**src/rtl/id_pkg.sv**
```systemverilog
// Shared decode constants for the id_pipe instruction-decode stage:
// opcode/funct encodings, ALU operation codes and result-class codes.
package id_pkg;

    localparam logic [5:0] OP_SPECIAL = 6'b000000;
    localparam logic [5:0] OP_ANDI    = 6'b001100;
    localparam logic [5:0] OP_ORI     = 6'b001101;
    localparam logic [5:0] OP_XORI    = 6'b001110;
    localparam logic [5:0] OP_LUI     = 6'b001111;

    localparam logic [5:0] FN_SLL = 6'b000000;
    localparam logic [5:0] FN_SRL = 6'b000010;
    localparam logic [5:0] FN_SRA = 6'b000011;
    localparam logic [5:0] FN_AND = 6'b100100;
    localparam logic [5:0] FN_OR  = 6'b100101;
    localparam logic [5:0] FN_XOR = 6'b100110;
    localparam logic [5:0] FN_NOR = 6'b100111;

    typedef enum logic [7:0] {
        EXE_NOP_OP = 8'h00,
        EXE_SRL_OP = 8'h02,
        EXE_SRA_OP = 8'h03,
        EXE_AND_OP = 8'h24,
        EXE_OR_OP  = 8'h25,
        EXE_XOR_OP = 8'h26,
        EXE_NOR_OP = 8'h27,
        EXE_SLL_OP = 8'h7C
    } aluop_e;

    typedef enum logic [2:0] {
        EXE_RES_NOP   = 3'd0,
        EXE_RES_LOGIC = 3'd1,
        EXE_RES_SHIFT = 3'd2
    } alusel_e;

    // True for the R-type logic functs that read both rs and rt.
    function automatic logic is_logic_funct(input logic [5:0] funct);
        is_logic_funct = (funct == FN_AND) || (funct == FN_OR) ||
                         (funct == FN_XOR) || (funct == FN_NOR);
    endfunction

endpackage

```
**src/rtl/id_fwd_mux.sv**
```systemverilog
// Per-port operand selector: immediate, hard-wired $0, optional EX/MEM
// bypass (ID_FORWARD_EN), then Regfile data.
module id_fwd_mux
    import id_pkg::*;
#(
    parameter int DATA_W = 32,
    parameter int REG_AW = 5
) (
    input  logic              re_i,
    input  logic [REG_AW-1:0] raddr_i,
    input  logic [DATA_W-1:0] rdata_i,
    input  logic              use_imm_i,
    input  logic [DATA_W-1:0] imm_i,
`ifdef ID_FORWARD_EN
    input  logic              ex_we_i,
    input  logic [REG_AW-1:0] ex_waddr_i,
    input  logic [DATA_W-1:0] ex_wdata_i,
    input  logic              mem_we_i,
    input  logic [REG_AW-1:0] mem_waddr_i,
    input  logic [DATA_W-1:0] mem_wdata_i,
`endif
    output logic [DATA_W-1:0] operand_o
);

    // Operand priority: immediate, disabled/$0 read, EX, MEM, Regfile.
    always_comb begin
        operand_o = {DATA_W{1'b0}};
        if (use_imm_i) begin
            operand_o = imm_i;
        end else if (!re_i || (raddr_i == {REG_AW{1'b0}})) begin
            operand_o = {DATA_W{1'b0}};
`ifdef ID_FORWARD_EN
        end else if (ex_we_i && (ex_waddr_i == raddr_i)) begin
            operand_o = ex_wdata_i;
        end else if (mem_we_i && (mem_waddr_i == raddr_i)) begin
            operand_o = mem_wdata_i;
`endif
        end else begin
            operand_o = rdata_i;
        end
    end

endmodule

```
**src/rtl/id_pipe.sv**
```systemverilog
// Registered MIPS decode stage (logic/shift subset) with valid/ready
// handshake, flush and invalid flagging; ID_FORWARD_EN adds EX/MEM bypass.
module id_pipe
    import id_pkg::*;
#(
    parameter int DATA_W = 32,
    parameter int REG_AW = 5,
    parameter int ADDR_W = 32
) (
    input  logic              clk,
    input  logic              rst_n,
    input  logic              in_valid,
    output logic              in_ready,
    input  logic [ADDR_W-1:0] pc_i,
    input  logic [31:0]       inst_i,
    input  logic              flush_i,
    output logic              re1_o,
    output logic              re2_o,
    output logic [REG_AW-1:0] raddr1_o,
    output logic [REG_AW-1:0] raddr2_o,
    input  logic [DATA_W-1:0] rdata1_i,
    input  logic [DATA_W-1:0] rdata2_i,
    output logic              out_valid,
    input  logic              out_ready,
    output logic [ADDR_W-1:0] pc_o,
    output logic [7:0]        aluop_o,
    output logic [2:0]        alusel_o,
    output logic [DATA_W-1:0] data1_o,
    output logic [DATA_W-1:0] data2_o,
    output logic              we_o,
    output logic [REG_AW-1:0] waddr_o,
    output logic              inst_invalid_o
`ifdef ID_FORWARD_EN
    ,
    input  logic              ex_we_i,
    input  logic [REG_AW-1:0] ex_waddr_i,
    input  logic [DATA_W-1:0] ex_wdata_i,
    input  logic              mem_we_i,
    input  logic [REG_AW-1:0] mem_waddr_i,
    input  logic [DATA_W-1:0] mem_wdata_i
`endif
);

    logic [5:0]        op_s;
    logic [5:0]        funct_s;
    logic [REG_AW-1:0] rs_s;
    logic [REG_AW-1:0] rt_s;
    logic [REG_AW-1:0] rd_s;
    logic [4:0]        sa_s;
    logic [15:0]       imm_s;

    logic              dec_re1_s;
    logic              dec_re2_s;
    logic [REG_AW-1:0] dec_ra1_s;
    logic [REG_AW-1:0] dec_ra2_s;
    logic              dec_use_imm1_s;
    logic              dec_use_imm2_s;
    logic [DATA_W-1:0] dec_imm1_s;
    logic [DATA_W-1:0] dec_imm2_s;
    logic [7:0]        dec_aluop_s;
    logic [2:0]        dec_alusel_s;
    logic              dec_we_s;
    logic [REG_AW-1:0] dec_waddr_s;
    logic              dec_invalid_s;

    logic [DATA_W-1:0] op1_s;
    logic [DATA_W-1:0] op2_s;
    logic              accept_s;

    logic              out_valid_d, out_valid_q;
    logic [ADDR_W-1:0] pc_d, pc_q;
    logic [7:0]        aluop_d, aluop_q;
    logic [2:0]        alusel_d, alusel_q;
    logic [DATA_W-1:0] data1_d, data1_q;
    logic [DATA_W-1:0] data2_d, data2_q;
    logic              we_d, we_q;
    logic [REG_AW-1:0] waddr_d, waddr_q;
    logic              invalid_d, invalid_q;

    assign op_s    = inst_i[31:26];
    assign rs_s    = REG_AW'(inst_i[25:21]);
    assign rt_s    = REG_AW'(inst_i[20:16]);
    assign rd_s    = REG_AW'(inst_i[15:11]);
    assign sa_s    = inst_i[10:6];
    assign funct_s = inst_i[5:0];
    assign imm_s   = inst_i[15:0];

    // Instruction decode into read requests, immediates and EX controls.
    always_comb begin
        dec_re1_s      = 1'b0;
        dec_re2_s      = 1'b0;
        dec_ra1_s      = {REG_AW{1'b0}};
        dec_ra2_s      = {REG_AW{1'b0}};
        dec_use_imm1_s = 1'b0;
        dec_use_imm2_s = 1'b0;
        dec_imm1_s     = {DATA_W{1'b0}};
        dec_imm2_s     = {DATA_W{1'b0}};
        dec_aluop_s    = EXE_NOP_OP;
        dec_alusel_s   = EXE_RES_NOP;
        dec_we_s       = 1'b0;
        dec_waddr_s    = {REG_AW{1'b0}};
        dec_invalid_s  = 1'b0;
        case (op_s)
            OP_ORI, OP_ANDI, OP_XORI: begin
                dec_re1_s      = 1'b1;
                dec_ra1_s      = rs_s;
                dec_use_imm2_s = 1'b1;
                dec_imm2_s     = DATA_W'(imm_s);
                dec_we_s       = 1'b1;
                dec_waddr_s    = rt_s;
                dec_alusel_s   = EXE_RES_LOGIC;
                case (op_s)
                    OP_ANDI: dec_aluop_s = EXE_AND_OP;
                    OP_XORI: dec_aluop_s = EXE_XOR_OP;
                    default: dec_aluop_s = EXE_OR_OP;
                endcase
            end
            OP_LUI: begin
                // Executed as 0 | {imm, 16'h0}, so no register read is needed.
                dec_use_imm1_s = 1'b1;
                dec_use_imm2_s = 1'b1;
                dec_imm2_s     = DATA_W'({imm_s, 16'h0000});
                dec_we_s       = 1'b1;
                dec_waddr_s    = rt_s;
                dec_aluop_s    = EXE_OR_OP;
                dec_alusel_s   = EXE_RES_LOGIC;
            end
            OP_SPECIAL: begin
                if (inst_i == 32'h0000_0000) begin
                    dec_aluop_s = EXE_NOP_OP;
                end else if (is_logic_funct(funct_s)) begin
                    dec_re1_s    = 1'b1;
                    dec_re2_s    = 1'b1;
                    dec_ra1_s    = rs_s;
                    dec_ra2_s    = rt_s;
                    dec_we_s     = 1'b1;
                    dec_waddr_s  = rd_s;
                    dec_alusel_s = EXE_RES_LOGIC;
                    case (funct_s)
                        FN_AND:  dec_aluop_s = EXE_AND_OP;
                        FN_OR:   dec_aluop_s = EXE_OR_OP;
                        FN_XOR:  dec_aluop_s = EXE_XOR_OP;
                        default: dec_aluop_s = EXE_NOR_OP;
                    endcase
                end else begin
                    case (funct_s)
                        FN_SLL, FN_SRL, FN_SRA: begin
                            dec_re2_s      = 1'b1;
                            dec_ra2_s      = rt_s;
                            dec_use_imm1_s = 1'b1;
                            dec_imm1_s     = DATA_W'(sa_s);
                            dec_we_s       = 1'b1;
                            dec_waddr_s    = rd_s;
                            dec_alusel_s   = EXE_RES_SHIFT;
                            case (funct_s)
                                FN_SRL:  dec_aluop_s = EXE_SRL_OP;
                                FN_SRA:  dec_aluop_s = EXE_SRA_OP;
                                default: dec_aluop_s = EXE_SLL_OP;
                            endcase
                        end
                        default: dec_invalid_s = 1'b1;
                    endcase
                end
            end
            default: dec_invalid_s = 1'b1;
        endcase
        if (dec_waddr_s == {REG_AW{1'b0}}) begin
            dec_we_s = 1'b0;
        end else begin
            dec_we_s = dec_we_s;
        end
    end

    // Regfile requests are suppressed when IF has nothing to offer.
    assign re1_o    = in_valid & dec_re1_s;
    assign re2_o    = in_valid & dec_re2_s;
    assign raddr1_o = in_valid ? dec_ra1_s : {REG_AW{1'b0}};
    assign raddr2_o = in_valid ? dec_ra2_s : {REG_AW{1'b0}};

    id_fwd_mux #(.DATA_W(DATA_W), .REG_AW(REG_AW)) u_op1 (
        .re_i        (re1_o),
        .raddr_i     (raddr1_o),
        .rdata_i     (rdata1_i),
        .use_imm_i   (dec_use_imm1_s),
        .imm_i       (dec_imm1_s),
`ifdef ID_FORWARD_EN
        .ex_we_i     (ex_we_i),
        .ex_waddr_i  (ex_waddr_i),
        .ex_wdata_i  (ex_wdata_i),
        .mem_we_i    (mem_we_i),
        .mem_waddr_i (mem_waddr_i),
        .mem_wdata_i (mem_wdata_i),
`endif
        .operand_o   (op1_s)
    );

    id_fwd_mux #(.DATA_W(DATA_W), .REG_AW(REG_AW)) u_op2 (
        .re_i        (re2_o),
        .raddr_i     (raddr2_o),
        .rdata_i     (rdata2_i),
        .use_imm_i   (dec_use_imm2_s),
        .imm_i       (dec_imm2_s),
`ifdef ID_FORWARD_EN
        .ex_we_i     (ex_we_i),
        .ex_waddr_i  (ex_waddr_i),
        .ex_wdata_i  (ex_wdata_i),
        .mem_we_i    (mem_we_i),
        .mem_waddr_i (mem_waddr_i),
        .mem_wdata_i (mem_wdata_i),
`endif
        .operand_o   (op2_s)
    );

    assign in_ready = !out_valid_q | out_ready;
    assign accept_s = in_valid & in_ready & !flush_i;

    // Output register next state: flush beats accept, accept beats drain/hold.
    always_comb begin
        out_valid_d = out_valid_q;
        pc_d        = pc_q;
        aluop_d     = aluop_q;
        alusel_d    = alusel_q;
        data1_d     = data1_q;
        data2_d     = data2_q;
        we_d        = we_q;
        waddr_d     = waddr_q;
        invalid_d   = invalid_q;
        if (flush_i) begin
            out_valid_d = 1'b0;
        end else if (accept_s) begin
            out_valid_d = 1'b1;
            pc_d        = pc_i;
            aluop_d     = dec_aluop_s;
            alusel_d    = dec_alusel_s;
            data1_d     = op1_s;
            data2_d     = op2_s;
            we_d        = dec_we_s;
            waddr_d     = dec_waddr_s;
            invalid_d   = dec_invalid_s;
        end else if (out_ready) begin
            out_valid_d = 1'b0;
        end else begin
            out_valid_d = out_valid_q;
        end
    end

    // Output pipeline register toward EX.
    always_ff @(posedge clk or negedge rst_n) begin
        if (!rst_n) begin
            out_valid_q <= 1'b0;
            pc_q        <= {ADDR_W{1'b0}};
            aluop_q     <= EXE_NOP_OP;
            alusel_q    <= EXE_RES_NOP;
            data1_q     <= {DATA_W{1'b0}};
            data2_q     <= {DATA_W{1'b0}};
            we_q        <= 1'b0;
            waddr_q     <= {REG_AW{1'b0}};
            invalid_q   <= 1'b0;
        end else begin
            out_valid_q <= out_valid_d;
            pc_q        <= pc_d;
            aluop_q     <= aluop_d;
            alusel_q    <= alusel_d;
            data1_q     <= data1_d;
            data2_q     <= data2_d;
            we_q        <= we_d;
            waddr_q     <= waddr_d;
            invalid_q   <= invalid_d;
        end
    end

    assign out_valid      = out_valid_q;
    assign pc_o           = pc_q;
    assign aluop_o        = aluop_q;
    assign alusel_o       = alusel_q;
    assign data1_o        = data1_q;
    assign data2_o        = data2_q;
    assign we_o           = we_q;
    assign waddr_o        = waddr_q;
    assign inst_invalid_o = invalid_q;

endmodule
```
**config.mk**
```make
export PLATFORM = ihp-sg13g2
export DESIGN_NAME = id_pipe
export DESIGN_NICKNAME = d
export VERILOG_FILES = /design/src/rtl/id_pkg.sv /design/src/rtl/id_fwd_mux.sv /design/src/rtl/id_pipe.sv
export SDC_FILE = /design/constraint.sdc
export NUM_CORES = 1
export LEC_CHECK = 0
export ABC_AREA = 1
export BUFFER_PORTS_ARGS = -buffer_cell sg13g2_buf_2
export CORE_MARGIN = 20
export CORE_UTILIZATION = 30
export CTS_CLUSTER_DIAMETER = 60
export DETAILED_ROUTE_END_ITERATION = 12
export PLACE_DENSITY = 0.62
export SLEW_MARGIN = 20
export SYNTH_ARGS = -nofsm -noshare
export SYNTH_HDL_FRONTEND = slang
export SYNTH_SLANG_ARGS = --single-unit
```
**constraint.sdc**
```tcl
create_clock -name clk -period 1.65 [get_ports clk]
set_clock_uncertainty 0.1 [all_clocks]
set_input_delay 0.165 -clock clk [delete_from_list [all_inputs] [get_ports clk]]
set_output_delay 0.165 -clock clk [all_outputs]
set_load 0.05 [all_outputs]
```
After elaboration in Yosys (flattened, before gate mapping) --
Index checks and enable logic that the tools add are counted.
Word-level totals: flip-flop bits (word level) 115, logic and storage cells 98, output and inout bits 128, input port bits 133
Operators by class: bitwise operators 6, equality and inequality tests 10, mux-type cells 53, reduce and logical (&&, ||, !) cells 20
Operators by type and width (number):
- 32-bit 2-to-1 mux | 4
- 5-bit 2-to-1 mux | 15
- 32-bit case mux with 2 select lines | 1
- 32-bit logical NOT | 1
- 6-bit by 4-bit == test with 1-bit output, second input constant | 4
- 6-bit == test, second input constant | 4
- 8-bit case mux with 3 select lines | 1
- 5-bit case mux with 2 select lines | 2
- 1-bit 2-to-1 mux | 16
- 8-bit 2-to-1 mux | 2
- 5-bit logical NOT | 3
- 7-bit case mux with 2 select lines | 1
- 6-bit by 2-bit == test with 1-bit output, second input constant | 2
- 6-bit logical NOT | 2
- 1-bit case mux with 2 select lines | 4
- 2-bit case mux with 2 select lines | 2
- 7-bit 2-to-1 mux | 1
- 2-bit 2-to-1 mux | 3
- 2-bit case mux with 3 select lines | 1
- 3-bit OR reduction | 2
- 1-bit logical OR | 5
- 1-bit AND | 4
- 1-bit logical NOT | 4
- 4-bit OR reduction | 1
- other kinds (4) | 4

Depth between registers and ports, before layout --
Gate-level depths: netlist (run 1).
depth after elaboration 12, gate-level depth with buffers 12, gate-level depth less buffers 9

Modules after synthesis --
A second synthesis (run 1) with hierarchy kept.
Unflattened totals: cells, all modules 690, area total of the unflattened synthesis 11557.6 sq um
By module, submodules not included:
- id_pipe | area each 8759.8 sq um, seq. area each 5388.8 sq um, cells an instance 396, times used 1
- id_fwd_mux | area each 1398.9 sq um, seq. area each 0.0 sq um, cells an instance 147, times used 2

Worst setup path after synthesis (run 1) --
Ideal clock, no wire load.
kind register to register, from reg out_valid_q (netlist: out_valid), to reg pc_q[17] (netlist: pc_o[17]), required time 1.427 ns, clock period less this slack 1.618 ns, data arrival time 1.394 ns, setup time 0.123 ns, path slack 0.032 ns, path buffers 3, cell stages (with the launch flop) 7, cells stage by stage dfrbpq_1 nand2b_1 nand2_1 buf_2 buf_2 buf_1 mux2_1
On the way: longest elaborated chain between the ends 5
RTL lines:
- start, declared | RTL line id_pipe.sv:70 | logic out_valid_d, out_valid_q;
- start signal, assigned | RTL line id_pipe.sv:260 | out_valid_q <= out_valid_d;
- 1-bit logical NOT | RTL line id_pipe.sv:214 | assign in_ready = !out_valid_q | out_ready;
- 1-bit bitwise OR | RTL line id_pipe.sv:214
- net in_ready | RTL line id_pipe.sv:13 | output logic in_ready,
- 1-bit AND (2 in series) | RTL line id_pipe.sv:215 | assign accept_s = in_valid & in_ready & !flush_i;
- 2-bit AND reduction (no line)
- end signal, assigned | RTL line id_pipe.sv:251 | pc_q <= {ADDR_W{1'b0}};
- end signal, assigned | RTL line id_pipe.sv:261 | pc_q <= pc_d;
- end, declared | RTL line id_pipe.sv:71 | logic [ADDR_W-1:0] pc_d, pc_q;
The timed path passes the listed nets, and every way through them passes these cells. A chain may end at the register's enable or synchronous reset.

Worst setup path after layout (run 1) --
from in inst_i[30], to out raddr1_o[4]
On the way: longest elaborated chain between the ends 4, elaborated cells between the ends (all ways) 9, those cells by class eq/ne (3); mux (3); reduce/logical (3)
RTL lines:
- start, declared | RTL line id_pipe.sv:15 | input logic [31:0] inst_i,
- 32-bit logical NOT / 6-bit by 4-bit == test with 1-bit output (equally long branches) | RTL line id_pipe.sv:129, id_pipe.sv:103
- 5-bit 2-to-1 mux / 3-bit OR reduction (equally long branches)
- 5-bit case mux with 2 select lines * | RTL line id_pipe.sv:103 | case (op_s)
- 5-bit 2-to-1 mux * | RTL line id_pipe.sv:177 | assign raddr1_o = in_valid ? dec_ra1_s : {REG_AW{1'b0}};
- end, declared | RTL line id_pipe.sv:19 | output logic [REG_AW-1:0] raddr1_o,
Mark *: on every way between the ends. The rest lies on a longest branch, timed or not.

==> run_summary.xml, run 1 <==
<?xml version="1.0" encoding="UTF-8"?>
<metrics>
  <group name="setup_path">
    <metric name="critical_path_class" unit="">in2out</metric>
    <metric name="reg2regPathDepth" unit="">9</metric>
    <metric name="crit_path_start_kind" unit="">primary input</metric>
    <metric name="r2r_end" unit="">data2_o[20]</metric>
    <metric name="worstPathRequired" unit="ns">1.38</metric>
    <metric name="critical_path.cell_chain" unit="">buf_2 &gt; nor2_2 &gt; nand3_1 &gt; nor2_2 &gt; nand2b_2 &gt; nand2_2 &gt; nand2_2 &gt; buf_1 &gt; nor2b_1 &gt; buf_2</metric>
    <metric name="r2r_slack" unit="ns">0.32</metric>
    <metric name="critical_path_arrival" unit="ns">1.24</metric>
    <metric name="critPathCaptureType" unit="">output pin</metric>
    <metric name="max_stage_delay" unit="ns">0.18</metric>
    <metric name="path_max_fanout" unit="">6</metric>
    <metric name="worst_path_max_delay_cell" unit="">sg13g2_nand3_1</metric>
    <metric name="rr_startpoint" unit="">out_valid</metric>
  </group>
  <group name="clock_tree">
    <metric name="cts.htree.levels" unit="">4</metric>
    <metric name="clkTransAtPathRegs" unit="ns">0.03</metric>
    <metric name="cts-buffers-inserted" unit="">17</metric>
    <metric name="cts-root-buf" unit="">sg13g2_buf_8</metric>
    <metric name="clk_latency_worst_skew_pair" unit="ns">0.30</metric>
    <metric name="maximum_buffer_depth_of_the_clock_tree" unit="">2</metric>
    <metric name="cts.sink_count" unit="">110</metric>
    <metric name="post_cts_resized" unit="">0</metric>
    <metric name="tritoncts" unit="">built</metric>
  </group>
  <group name="synthesis">
    <metric name="synth_top_cell_area_share" unit="%">57.2</metric>
    <metric name="synth.yosys.warnings" unit="">1</metric>
    <metric name="netlist_area" unit="um2">9430</metric>
    <metric name="synth_largest_area_cell" unit="">sg13g2_dfrbpq_1</metric>
    <metric name="netlist_instances" unit="">533</metric>
    <metric name="ys_seq_elements" unit="">110</metric>
    <metric name="synthesized_area_per_cell" unit="um2">17.7</metric>
    <metric name="synth_seq_area_share" unit="%">57.2</metric>
    <metric name="yosys-top-cells-area" unit="">sg13g2_dfrbpq_1 (57%), sg13g2_a21oi_1 (7.8%), sg13g2_nand3_1 (7.3%), sg13g2_mux2_1 (6.5%), sg13g2_nor2_1 (4.5%)</metric>
    <metric name="synth.lib_cells_used.distinct" unit="">27</metric>
  </group>
  <group name="grt">
    <metric name="grt_pass1_vias" unit="">5423</metric>
    <metric name="grtUsageTotal" unit="%">8.16</metric>
    <metric name="grt_max_degree" unit="">17</metric>
    <metric name="number_of_antenna_violations_at_the_first_check_in_global_routing" unit="">0</metric>
    <metric name="gr-total-overflow" unit="">0</metric>
    <metric name="grt_pass1_wl" unit="mm">42.3</metric>
  </group>
  <group name="final_layout">
    <metric name="final_nets" unit="">1088</metric>
    <metric name="post-route-cell-area" unit="um2">14300</metric>
    <metric name="share_of_final_layout_standard_cells_stronger_than_drive_strength_1" unit="%">31.8</metric>
    <metric name="growth_of_design_area_from_synthesis_to_finish" unit="%">52.1</metric>
    <metric name="layout_commonest_cell" unit="">sg13g2_buf_2</metric>
    <metric name="sequential_cell_area" unit="um2">5390</metric>
    <metric name="area_occupied_by_multi_input_gates" unit="um2">3220</metric>
    <metric name="fill_cells" unit="">1786</metric>
    <metric name="antennaDiodeCount" unit="">0</metric>
    <metric name="layout.cells.most_common_list" unit="">sg13g2_buf_2 (267), sg13g2_dfrbpq_1 (110), sg13g2_dlygate4sd3_1 (102), sg13g2_a21oi_1 (81), sg13g2_nand3_1 (76)</metric>
  </group>
  <group name="min_path">
    <metric name="min_from" unit="">inst_i[2]</metric>
    <metric name="timing.hold.worst_path_depth" unit="">3</metric>
    <metric name="timing.hold.worst.class" unit="">in2reg</metric>
    <metric name="worstHoldEndpoint" unit="">data2_o[18]</metric>
  </group>
  <group name="sta">
    <metric name="fin_crit_sh" unit="%">91.2</metric>
    <metric name="max_fanout_violation_count" unit="">1</metric>
    <metric name="finalSetupTns" unit="ns">0</metric>
    <metric name="finalWorstSetupSlack" unit="ns">0.146</metric>
    <metric name="setup_repair_after_global_routing_missed_its_margin" unit="">false</metric>
    <metric name="fmax" unit="MHz">665</metric>
    <metric name="hold_violations" unit="">0</metric>
    <metric name="timing.final.crit_period" unit="ns">1.50</metric>
    <metric name="finalMaxSlewViolations" unit="">0</metric>
    <metric name="relSlewSlack" unit="%">90.5</metric>
    <metric name="setup_viol" unit="">0</metric>
    <metric name="max_slew.worst_pin.slew" unit="ns">0.238</metric>
  </group>
  <group name="placement">
    <metric name="hpwl" unit="mm">22.6</metric>
    <metric name="post-place-ws" unit="ns">0.0290</metric>
    <metric name="gp_congestion" unit="">0.611</metric>
    <metric name="placed_cell_area" unit="um2">11900</metric>
    <metric name="port_buffers" unit="">258</metric>
  </group>
  <group name="die">
    <metric name="floorplan.tapcells" unit="">0</metric>
    <metric name="coreArea" unit="um2">30700</metric>
    <metric name="fp.dieArea" unit="um2">47200</metric>
    <metric name="num_rows" unit="">46</metric>
    <metric name="io_pins" unit="">261</metric>
    <metric name="die-height" unit="um">217</metric>
    <metric name="floorplan.initialDensity" unit="%">30.7</metric>
    <metric name="die_w" unit="um">217</metric>
  </group>
  <group name="outcome">
    <metric name="outcome" unit="">finished with violations</metric>
    <metric name="failing_checks" unit="">max-fanout violations</metric>
  </group>
  <group name="route">
    <metric name="dr_wl_metal4" unit="mm">1.43</metric>
    <metric name="route.detailed.drc" unit="">0</metric>
    <metric name="drtAntennaViolNets" unit="">0</metric>
    <metric name="initialDrtViolationCount" unit="">253</metric>
    <metric name="drt-total-wl" unit="mm">29.3</metric>
    <metric name="dr_wl_metal3" unit="mm">12.1</metric>
    <metric name="post_drt_via_cell_ratio" unit="">5.50</metric>
    <metric name="dr_total_vias" unit="">5251</metric>
    <metric name="post_drt_wl_per_cell" unit="um">30.7</metric>
    <metric name="detail_route.first_pass.iterations" unit="">4</metric>
    <metric name="wl_metal2" unit="mm">15.8</metric>
  </group>
  <group name="power_and_ir_drop">
    <metric name="ir_worst_vdd" unit="mV">3.55</metric>
    <metric name="power.density_cell_area" unit="nW/um2">531</metric>
    <metric name="power.static_leakage" unit="nW">1140</metric>
  </group>
  <group name="run">
    <metric name="timing.max_cap.violations" unit="">0</metric>
  </group>
</metrics>
==> cells by family (layout without fill, tap and decap cells) <==
logic type	Yosys count	count (layout)	share of synthesized area (%)
AND/OR/NAND/NOR	178	178	16.0
AO/OA/AOI/OAI	118	118	11.6
flip-flops	110	110	57.2
buffers and inverters	92	513	8.57
multiplexers	34	34	6.54
other	1	2	0.0770
==> layout make-up <==
type / instances / share of cell area [%]
clock buffers: 17 / 5.23
clock inverters: 2 / 0.0759
inverters: 52 / 2.01
multi-input cells: 330 / 22.5
flip-flops and latches: 110 / 37.6
tie cells: 2 / 0.101
repair buffers: 442 / 32.5
==> worst max-delay path: cells and delay by family <==
family                 cells  cell delay (ns)
buffers and inverters      3             0.36
AND/OR/NAND/NOR            7             0.70
==> what timing repair did <==
item | CTS | global route
hold buffers | 102 | 0
setup buffers | 0 | 0
endpoints found under the hold margin | 99 | 0
==> state kept, by name (all words and copies together) (netlist names) <==
name and flops:
aluop_o 4, alusel_o 2, data1_o 32, data2_o 32, inst_invalid_o 1, out_valid 1
pc_o 32, waddr_o 5, we_o 1
==> through the flow <==
stage | power [mW] | hold slack [ns] | cells | utilization, %
3_3_place_gp | 5.29 | 0.185 | 833 | 38.8
3_5_place_dp | 5.30 | 0.186 | 834 | 38.8
4_1_cts | 7.69 | 0.000669 | 955 | 46.7
6_report | 7.62 | 0.0276 | 955 | 46.7
5_1_grt | 7.88 | 0.00554 | 955 | 46.7
2_1_floorplan | 4.78 | 0.118 | 534 | -
==> power by group <==
part | total [mW] | internal [mW] | switching, mW
registers | 4.03 | 3.94 | 0.0946
logic | 1.39 | 0.525 | 0.861
clock network | 2.20 | 1.45 | 0.744
total | 7.62 | 5.92 | 1.70
==> worst max-delay path by stage <==
stage	to	cells past startpoint	from	slack, ns
finish	raddr1_o[4]	10	inst_i[30]	0.15
CTS	data2_o[20]	11	flush_i	0.15
global placement	data1_o[6]	11	inst_i[30]	0.11
floorplan	pc_o[17]	6	out_valid	0.03
detailed placement	data1_o[3]	11	inst_i[30]	0.03
global route	data2_o[23]	11	flush_i	0.03
==> synth_stat cells <==
| cell | count |
|---|---|
| sg13g2_dfrbpq_1 | 110 |
| sg13g2_a21oi_1 | 81 |
| sg13g2_nand3_1 | 76 |
| sg13g2_nor2_1 | 59 |
| sg13g2_inv_1 | 51 |
| sg13g2_mux2_1 | 34 |
| sg13g2_o21ai_1 | 30 |
| sg13g2_buf_1 | 23 |
| sg13g2_nand2_1 | 18 |
| sg13g2_buf_2 | 6 |
| sg13g2_buf_8 | 5 |
| sg13g2_nor2_2 | 5 |
| sg13g2_nor2b_1 | 5 |
| sg13g2_nand2_2 | 4 |
| sg13g2_nor3_1 | 4 |
| sg13g2_a21oi_2 | 3 |
| sg13g2_buf_16 | 3 |
| sg13g2_buf_4 | 3 |
| sg13g2_a21o_1 | 2 |
| sg13g2_a22oi_1 | 2 |
| sg13g2_nand4_1 | 2 |
| sg13g2_nor4_1 | 2 |
| sg13g2_inv_4 | 1 |
| sg13g2_nand2b_1 | 1 |
| sg13g2_nand2b_2 | 1 |
| sg13g2_nor2b_2 | 1 |
| sg13g2_tielo | 1 |
==> routing by layer <==
metal / part of all wire (%) / up-vias / GRT usage (%)
Metal4: 4.9 / 3 / 0.252
Metal3: 41 / 159 / 11.9
Metal5: 0.11 / - / 0
Metal2: 54 / 2372 / 21.6
Metal1: - / 2717 / -
Note: power is estimated with default switching activity, not from simulation.
==> run 2: changes to the inputs <==
Settings changed: ABC_AREA 1 to not set.
==> run_summary.xml, run 2 <==
<?xml version="1.0" encoding="UTF-8"?>
<metrics>
  <group name="grt">
    <metric name="grt_pass1_vias" unit="">5192</metric>
    <metric name="grtUsageTotal" unit="%">8.00</metric>
    <metric name="grt_pass1_wl" unit="mm">39.4</metric>
    <metric name="grt_max_degree" unit="">17</metric>
    <metric name="gr-total-overflow" unit="">0</metric>
    <metric name="number_of_antenna_violations_at_the_first_check_in_global_routing" unit="">0</metric>
  </group>
  <group name="clock_tree">
    <metric name="maximum_buffer_depth_of_the_clock_tree" unit="">2</metric>
    <metric name="cts.sink_count" unit="">110</metric>
    <metric name="cts-buffers-inserted" unit="">17</metric>
    <metric name="post-cts-setup-buffer-count" unit="">0</metric>
    <metric name="tritoncts" unit="">built</metric>
    <metric name="clk_latency_worst_skew_pair" unit="ns">0.30</metric>
    <metric name="cts.htree.levels" unit="">4</metric>
    <metric name="clkTransAtPathRegs" unit="ns">0.03</metric>
    <metric name="cts-root-buf" unit="">sg13g2_buf_8</metric>
  </group>
  <group name="synthesis">
    <metric name="synthMostInstantiatedCell" unit="">sg13g2_dfrbpq_1</metric>
    <metric name="synth.yosys.warnings" unit="">1</metric>
    <metric name="synth.lib_cells_used.distinct" unit="">27</metric>
    <metric name="yosys-top-cells-area" unit="">sg13g2_dfrbpq_1 (61%), sg13g2_mux2_1 (6.8%), sg13g2_a22oi_1 (4.8%), sg13g2_o21ai_1 (4.4%), sg13g2_a21oi_1 (3.9%)</metric>
    <metric name="ys_seq_elements" unit="">110</metric>
    <metric name="netlist_area" unit="um2">8830</metric>
    <metric name="synthesized_area_per_cell" unit="um2">18.6</metric>
    <metric name="synth-main-ff-cell" unit="">sg13g2_dfrbpq_1</metric>
    <metric name="synth_seq_area_share" unit="%">61.0</metric>
    <metric name="synth_top_cell_area_share" unit="%">61.0</metric>
    <metric name="synth_largest_area_cell" unit="">sg13g2_dfrbpq_1</metric>
    <metric name="synthTopCellsByCount" unit="">sg13g2_dfrbpq_1 (110), sg13g2_nand2_1 (44), sg13g2_o21ai_1 (43)</metric>
    <metric name="netlist_instances" unit="">474</metric>
  </group>
  <group name="min_path">
    <metric name="min_from" unit="">inst_i[0]</metric>
    <metric name="timing.hold.worst.class" unit="">in2reg</metric>
    <metric name="timing.hold.worst_path_depth" unit="">3</metric>
    <metric name="worstHoldEndpoint" unit="">aluop_o[0]</metric>
  </group>
  <group name="sta">
    <metric name="finalSetupTns" unit="ns">0</metric>
    <metric name="relSlewSlack" unit="%">90.0</metric>
    <metric name="hold_ws" unit="ns">0.0110</metric>
    <metric name="timing.final.crit_period" unit="ns">1.53</metric>
    <metric name="fmax" unit="MHz">654</metric>
    <metric name="max_fanout_violation_count" unit="">1</metric>
    <metric name="finalWorstSetupSlack" unit="ns">0.120</metric>
    <metric name="hold_violations" unit="">0</metric>
    <metric name="setup_repair_after_global_routing_missed_its_margin" unit="">false</metric>
    <metric name="fin_crit_sh" unit="%">92.7</metric>
    <metric name="setup_viol" unit="">0</metric>
    <metric name="max_slew.worst_pin.slew" unit="ns">0.252</metric>
    <metric name="finalMaxSlewViolations" unit="">0</metric>
  </group>
  <group name="setup_path">
    <metric name="crit_buf_inv" unit="">3</metric>
    <metric name="critical_path_class" unit="">in2out</metric>
    <metric name="worstPathRequired" unit="ns">1.38</metric>
    <metric name="r2r_slack" unit="ns">0.33</metric>
    <metric name="rr_startpoint" unit="">out_valid</metric>
    <metric name="crit_path_start_kind" unit="">primary input</metric>
    <metric name="critPathCaptureType" unit="">output pin</metric>
    <metric name="critPathMostFrequentCell" unit="">sg13g2_buf_2</metric>
    <metric name="path_max_fanout" unit="">7</metric>
    <metric name="reg2regPathDepth" unit="">5</metric>
    <metric name="r2r_end" unit="">pc_o[23]</metric>
    <metric name="worst_path_max_delay_cell" unit="">sg13g2_nand4_1</metric>
    <metric name="critical_path_arrival" unit="ns">1.26</metric>
    <metric name="critical_path.cell_chain" unit="">buf_2 &gt; nor4_2 &gt; nand4_1 &gt; a21oi_2 &gt; buf_1 &gt; and2_1 &gt; buf_2</metric>
    <metric name="max_stage_delay" unit="ns">0.22</metric>
    <metric name="cpLargestDelayFamily" unit="">simple AND/OR/NAND/NOR gates</metric>
  </group>
  <group name="die">
    <metric name="floorplan.initialDensity" unit="%">31.0</metric>
    <metric name="coreArea" unit="um2">28500</metric>
    <metric name="floorplan.tapcells" unit="">0</metric>
    <metric name="num_rows" unit="">44</metric>
    <metric name="die-height" unit="um">212</metric>
    <metric name="die_w" unit="um">212</metric>
    <metric name="io_pins" unit="">261</metric>
    <metric name="fp.dieArea" unit="um2">44800</metric>
  </group>
  <group name="placement">
    <metric name="placed_cell_area" unit="um2">11400</metric>
    <metric name="port_buffers" unit="">258</metric>
    <metric name="post-place-ws" unit="ns">0.101</metric>
    <metric name="place.detailed.instances" unit="">763</metric>
    <metric name="hpwl" unit="mm">21.0</metric>
    <metric name="gp_congestion" unit="">0.607</metric>
  </group>
  <group name="final_layout">
    <metric name="area_occupied_by_multi_input_gates" unit="um2">2950</metric>
    <metric name="sequential_cell_area" unit="um2">5390</metric>
    <metric name="final_nets" unit="">1023</metric>
    <metric name="final_core_utilization" unit="%">49.0</metric>
    <metric name="fill_cells" unit="">1597</metric>
    <metric name="layout_commonest_cell" unit="">sg13g2_buf_2</metric>
    <metric name="post-route-cell-area" unit="um2">14000</metric>
    <metric name="antennaDiodeCount" unit="">0</metric>
    <metric name="post_route_non_filler_standard_cell_count" unit="">890</metric>
    <metric name="layout.cells.most_common_list" unit="">sg13g2_buf_2 (273), sg13g2_dfrbpq_1 (110), sg13g2_dlygate4sd3_1 (108), sg13g2_buf_1 (46), sg13g2_nand2_1 (44)</metric>
    <metric name="share_of_final_layout_standard_cells_stronger_than_drive_strength_1" unit="%">33.6</metric>
    <metric name="growth_of_design_area_from_synthesis_to_finish" unit="%">58.0</metric>
  </group>
  <group name="power_and_ir_drop">
    <metric name="post-layout-total-power" unit="mW">7.50</metric>
    <metric name="ir_worst_vdd" unit="mV">7.08</metric>
    <metric name="power.density_cell_area" unit="nW/um2">537</metric>
    <metric name="power.static_leakage" unit="nW">1030</metric>
  </group>
  <group name="route">
    <metric name="dr_total_vias" unit="">4921</metric>
    <metric name="drtAntennaViolNets" unit="">0</metric>
    <metric name="drt-total-wl" unit="mm">27.1</metric>
    <metric name="route.detailed.drc" unit="">0</metric>
    <metric name="detail_route.first_pass.iterations" unit="">4</metric>
    <metric name="post_drt_via_cell_ratio" unit="">5.53</metric>
    <metric name="initialDrtViolationCount" unit="">208</metric>
    <metric name="post_drt_wl_per_cell" unit="um">30.4</metric>
  </group>
  <group name="outcome">
    <metric name="failing_checks" unit="">max-fanout violations</metric>
    <metric name="outcome" unit="">finished with violations</metric>
  </group>
  <group name="run">
    <metric name="timing.max_cap.violations" unit="">0</metric>
  </group>
</metrics>
==> run 2: cell count changes after synthesis, moves of 12 or more <==
cell	before	now
sg13g2_nand3_1	76	2
sg13g2_a21oi_1	81	38
sg13g2_a22oi_1	2	39
sg13g2_nand2_1	18	44
sg13g2_nor2_1	59	36
sg13g2_and2_1	0	19
sg13g2_o21ai_1	30	43
sg13g2_inv_1	51	39
==> run 2: tightest hold or removal path: stages <==
cell            delay (ns)
sg13g2_buf_2          0.09
sg13g2_nand3_1        0.06
sg13g2_a22oi_1        0.06
==> run 2: how the worst max path moves through the flow <==
stage | depth (start not counted) | endpoint | from | slack [ns]
final | 7 | raddr1_o[2] | inst_i[28] | 0.12
after global routing | 10 | data2_o[4] | inst_i[4] | 0.008
after CTS | 10 | data2_o[20] | inst_i[4] | 0.07
after detailed placement | 9 | data2_o[19] | inst_i[4] | 0.10
after global placement | 9 | data2_o[19] | inst_i[4] | 0.13
after floorplan | 6 | aluop_o[0] | out_valid | 0.10
==> run 2: power breakdown <==
part | internal [mW] | switching (mW)
Clock | 1.46 | 0.756
Combinational | 0.494 | 0.787
Sequential | 3.91 | 0.0914
==> run 2: cells by family after synthesis <==
group	synth area share (%)
other	0.0822
and+or+nand+nor	12.3
buffers and inverters	5.47
muxes	6.78
DFF	61.0
AOI/OAI and AO/OA	14.3
==> run 2: area by class of cell <==
class	instances	area share, %
tie	2	0.104
timing repair buffer	430	33.2
sequential	110	38.6
multi-input combinational	290	21.1
clock inverter	2	0.0780
clock buffer	17	5.37
inverter	39	1.52
==> run 2: timing repair <==
| action | CTS | global route |
|---|---|---|
| gates resized for setup | 0 | 1 |
| hold buffers | 108 | 0 |
| endpoints found under the setup margin | 0 | 5 |
| hold endpoints to repair | 96 | 0 |
==> run 2: routing by layer <==
| layer | wire, um | vias up | part of all wire [%] | global-route usage, % |
|---|---|---|---|---|
| Metal1 | - | 2528 | - | - |
| Metal5 | 0 | - | 0 | 0 |
| Metal3 | 12400 | 112 | 46 | 12.9 |
| Metal4 | 667 | 0 | 2.5 | 0.0990 |
| Metal2 | 14100 | 2281 | 52 | 19.7 |
==> run 3: changes to the inputs <==
Settings changed: CELL_PAD_IN_SITES_DETAIL_PLACEMENT set to 1, CELL_PAD_IN_SITES_GLOBAL_PLACEMENT set to 1, GPL_TIMING_DRIVEN set to 0, PLACE_DENSITY 0.62 to 0.76.
Clock period 1.65 ns to 1.7 ns, I/O delays scaled along.
==> run_summary.xml, run 3 (synthesis gave the netlist of run 2 again) <==
<?xml version="1.0" encoding="UTF-8"?>
<metrics>
  <group name="outcome">
    <metric name="outcome" unit="">finished with violations</metric>
    <metric name="failing_checks" unit="">max-fanout violations</metric>
  </group>
  <group name="sta">
    <metric name="hold_violations" unit="">0</metric>
    <metric name="max_slew.worst_pin.slew" unit="ns">0.277</metric>
    <metric name="setup_viol" unit="">0</metric>
    <metric name="setup_repair_after_global_routing_missed_its_margin" unit="">false</metric>
    <metric name="relSlewSlack" unit="%">89.0</metric>
    <metric name="fmax" unit="MHz">634</metric>
    <metric name="max_fanout_violation_count" unit="">1</metric>
    <metric name="finalWorstSetupSlack" unit="ns">0.123</metric>
    <metric name="fin_crit_sh" unit="%">92.7</metric>
    <metric name="timing.final.crit_period" unit="ns">1.58</metric>
    <metric name="finalSetupTns" unit="ns">0</metric>
    <metric name="finalMaxSlewViolations" unit="">0</metric>
  </group>
  <group name="die">
    <metric name="die-height" unit="um">212</metric>
    <metric name="num_rows" unit="">44</metric>
    <metric name="coreArea" unit="um2">28500</metric>
    <metric name="floorplan.tapcells" unit="">0</metric>
    <metric name="io_pins" unit="">261</metric>
    <metric name="die_w" unit="um">212</metric>
    <metric name="fp.dieArea" unit="um2">44800</metric>
    <metric name="floorplan.initialDensity" unit="%">31.0</metric>
  </group>
  <group name="placement">
    <metric name="hpwl" unit="mm">24.0</metric>
    <metric name="post-place-ws" unit="ns">-0.339</metric>
    <metric name="gp_congestion" unit="">0.604</metric>
    <metric name="port_buffers" unit="">258</metric>
    <metric name="placed_cell_area" unit="um2">11500</metric>
  </group>
  <group name="power_and_ir_drop">
    <metric name="ir_worst_vdd" unit="mV">7.52</metric>
    <metric name="power.density_cell_area" unit="nW/um2">527</metric>
    <metric name="power.static_leakage" unit="nW">944</metric>
    <metric name="post-layout-total-power" unit="mW">7.33</metric>
  </group>
  <group name="final_layout">
    <metric name="final_core_utilization" unit="%">48.8</metric>
    <metric name="fill_cells" unit="">1903</metric>
    <metric name="post-route-cell-area" unit="um2">13900</metric>
    <metric name="share_of_final_layout_standard_cells_stronger_than_drive_strength_1" unit="%">33.1</metric>
    <metric name="growth_of_design_area_from_synthesis_to_finish" unit="%">57.5</metric>
    <metric name="antennaDiodeCount" unit="">0</metric>
    <metric name="sequential_cell_area" unit="um2">5390</metric>
    <metric name="area_occupied_by_multi_input_gates" unit="um2">2960</metric>
    <metric name="final_nets" unit="">1028</metric>
    <metric name="layout.cells.most_common_list" unit="">sg13g2_buf_2 (268), sg13g2_dfrbpq_1 (110), sg13g2_dlygate4sd3_1 (100), sg13g2_buf_1 (64), sg13g2_nand2_1 (44)</metric>
    <metric name="layout_commonest_cell" unit="">sg13g2_buf_2</metric>
  </group>
  <group name="min_path">
    <metric name="timing.hold.worst_path_depth" unit="">3</metric>
    <metric name="worstHoldEndpoint" unit="">data2_o[27]</metric>
    <metric name="timing.hold.worst.class" unit="">in2reg</metric>
    <metric name="min_from" unit="">inst_i[11]</metric>
  </group>
  <group name="setup_path">
    <metric name="critPathCaptureType" unit="">output pin</metric>
    <metric name="r2r_end" unit="">data1_o[17]</metric>
    <metric name="crit_path_start_kind" unit="">primary input</metric>
    <metric name="critPathMostFrequentCell" unit="">sg13g2_buf_2</metric>
    <metric name="worst_path_max_delay_cell" unit="">sg13g2_dlygate4sd3_1</metric>
    <metric name="path_max_fanout" unit="">4</metric>
    <metric name="critical_path.cell_chain" unit="">dlygate4sd3_1 &gt; buf_2 &gt; nor2b_1 &gt; nand4_1 &gt; nand2b_1 &gt; and2_1 &gt; buf_2</metric>
    <metric name="rr_startpoint" unit="">out_valid</metric>
    <metric name="critical_path_class" unit="">in2out</metric>
    <metric name="r2r_slack" unit="ns">0.12</metric>
    <metric name="reg2regPathDepth" unit="">9</metric>
    <metric name="critical_path_arrival" unit="ns">1.31</metric>
    <metric name="worstPathRequired" unit="ns">1.43</metric>
    <metric name="max_stage_delay" unit="ns">0.37</metric>
  </group>
  <group name="grt">
    <metric name="grt_pass1_vias" unit="">5548</metric>
    <metric name="grt_pass1_wl" unit="mm">46.4</metric>
    <metric name="number_of_antenna_violations_at_the_first_check_in_global_routing" unit="">0</metric>
    <metric name="grt_max_degree" unit="">17</metric>
    <metric name="gr-total-overflow" unit="">0</metric>
    <metric name="grtUsageTotal" unit="%">9.52</metric>
  </group>
  <group name="route">
    <metric name="drt-total-wl" unit="mm">32.2</metric>
    <metric name="drtAntennaViolNets" unit="">0</metric>
    <metric name="dr_total_vias" unit="">5060</metric>
    <metric name="detail_route.first_pass.iterations" unit="">5</metric>
    <metric name="post_drt_via_cell_ratio" unit="">5.65</metric>
    <metric name="post_drt_wl_per_cell" unit="um">36.0</metric>
    <metric name="route.detailed.drc" unit="">0</metric>
    <metric name="initialDrtViolationCount" unit="">238</metric>
  </group>
  <group name="clock_tree">
    <metric name="maximum_buffer_depth_of_the_clock_tree" unit="">2</metric>
    <metric name="cts.htree.levels" unit="">4</metric>
    <metric name="cts.sink_count" unit="">110</metric>
    <metric name="cts-root-buf" unit="">sg13g2_buf_8</metric>
    <metric name="clk_latency_worst_skew_pair" unit="ns">0.29</metric>
    <metric name="tritoncts" unit="">built</metric>
    <metric name="clkTransAtPathRegs" unit="ns">0.03</metric>
    <metric name="cts-buffers-inserted" unit="">17</metric>
  </group>
  <group name="run">
    <metric name="timing.max_cap.violations" unit="">0</metric>
  </group>
</metrics>
## run 3: metal layers
layer / routed length [um] / GRT usage [%] / vias to the layer above
Metal1: - / - / 2545
Metal2: 17500 / 24.6 / 2430
Metal3: 13900 / 14.4 / 80
Metal4: 769 / 0.327 / 5
Metal5: 20 / 0 / -
## run 3: worst max path at each step
stage / from / end / slack, ns / depth (start not counted)
floorplan: out_valid / aluop_o[0] / 0.15 / 6
global placement: rst_n / data2_o[3] / -0.26 / 1
detailed placement: in_valid / data2_o[28] / -0.34 / 10
CTS: out_valid / data2_o[30] / 0.01 / 9
global route: out_valid / data2_o[28] / 0.008 / 9
finish: inst_i[13] / re2_o / 0.12 / 7
## run 3: repair_timing
item / 4_1_cts / 5_1_grt
setup buffers: 0 / 0
hold buffers: 99 / 1
gates resized for setup: 3 / 6
setup endpoints to repair: 16 / 34
endpoints found under the hold margin: 97 / 1
## run 3: layout make-up
type                       count  share of cell area [%]
tie                            2                   0.104
clock inverter                 2                  0.0783
buffer                        34                    1.94
inverter                      39                    1.53
timing repair buffer         401                    30.9
multi-input combinational    290                    21.3
sequential                   110                    38.8
clock buffer                  17                    5.39
## run 3: where the power goes
group,switching [mW],internal [mW]
Combinational,0.796,0.481
Clock,0.747,1.41
Sequential,0.0912,3.80
## run 3: stage by stage
stage | hold slack [ns] | std cells
after detailed placement | 0.178 | 776
final | 0.0181 | 895
after CTS | 0.000332 | 894
after global routing | 0.0113 | 895
after floorplan | 0.123 | 475
after global placement | 0.170 | 733
## run 3: worst max-delay path: cells and delay by family
| kind | cells | cell delay [ns] |
|---|---|---|
| buffers and inverters | 3 | 0.62 |
| and+or+nand+nor | 4 | 0.52 |
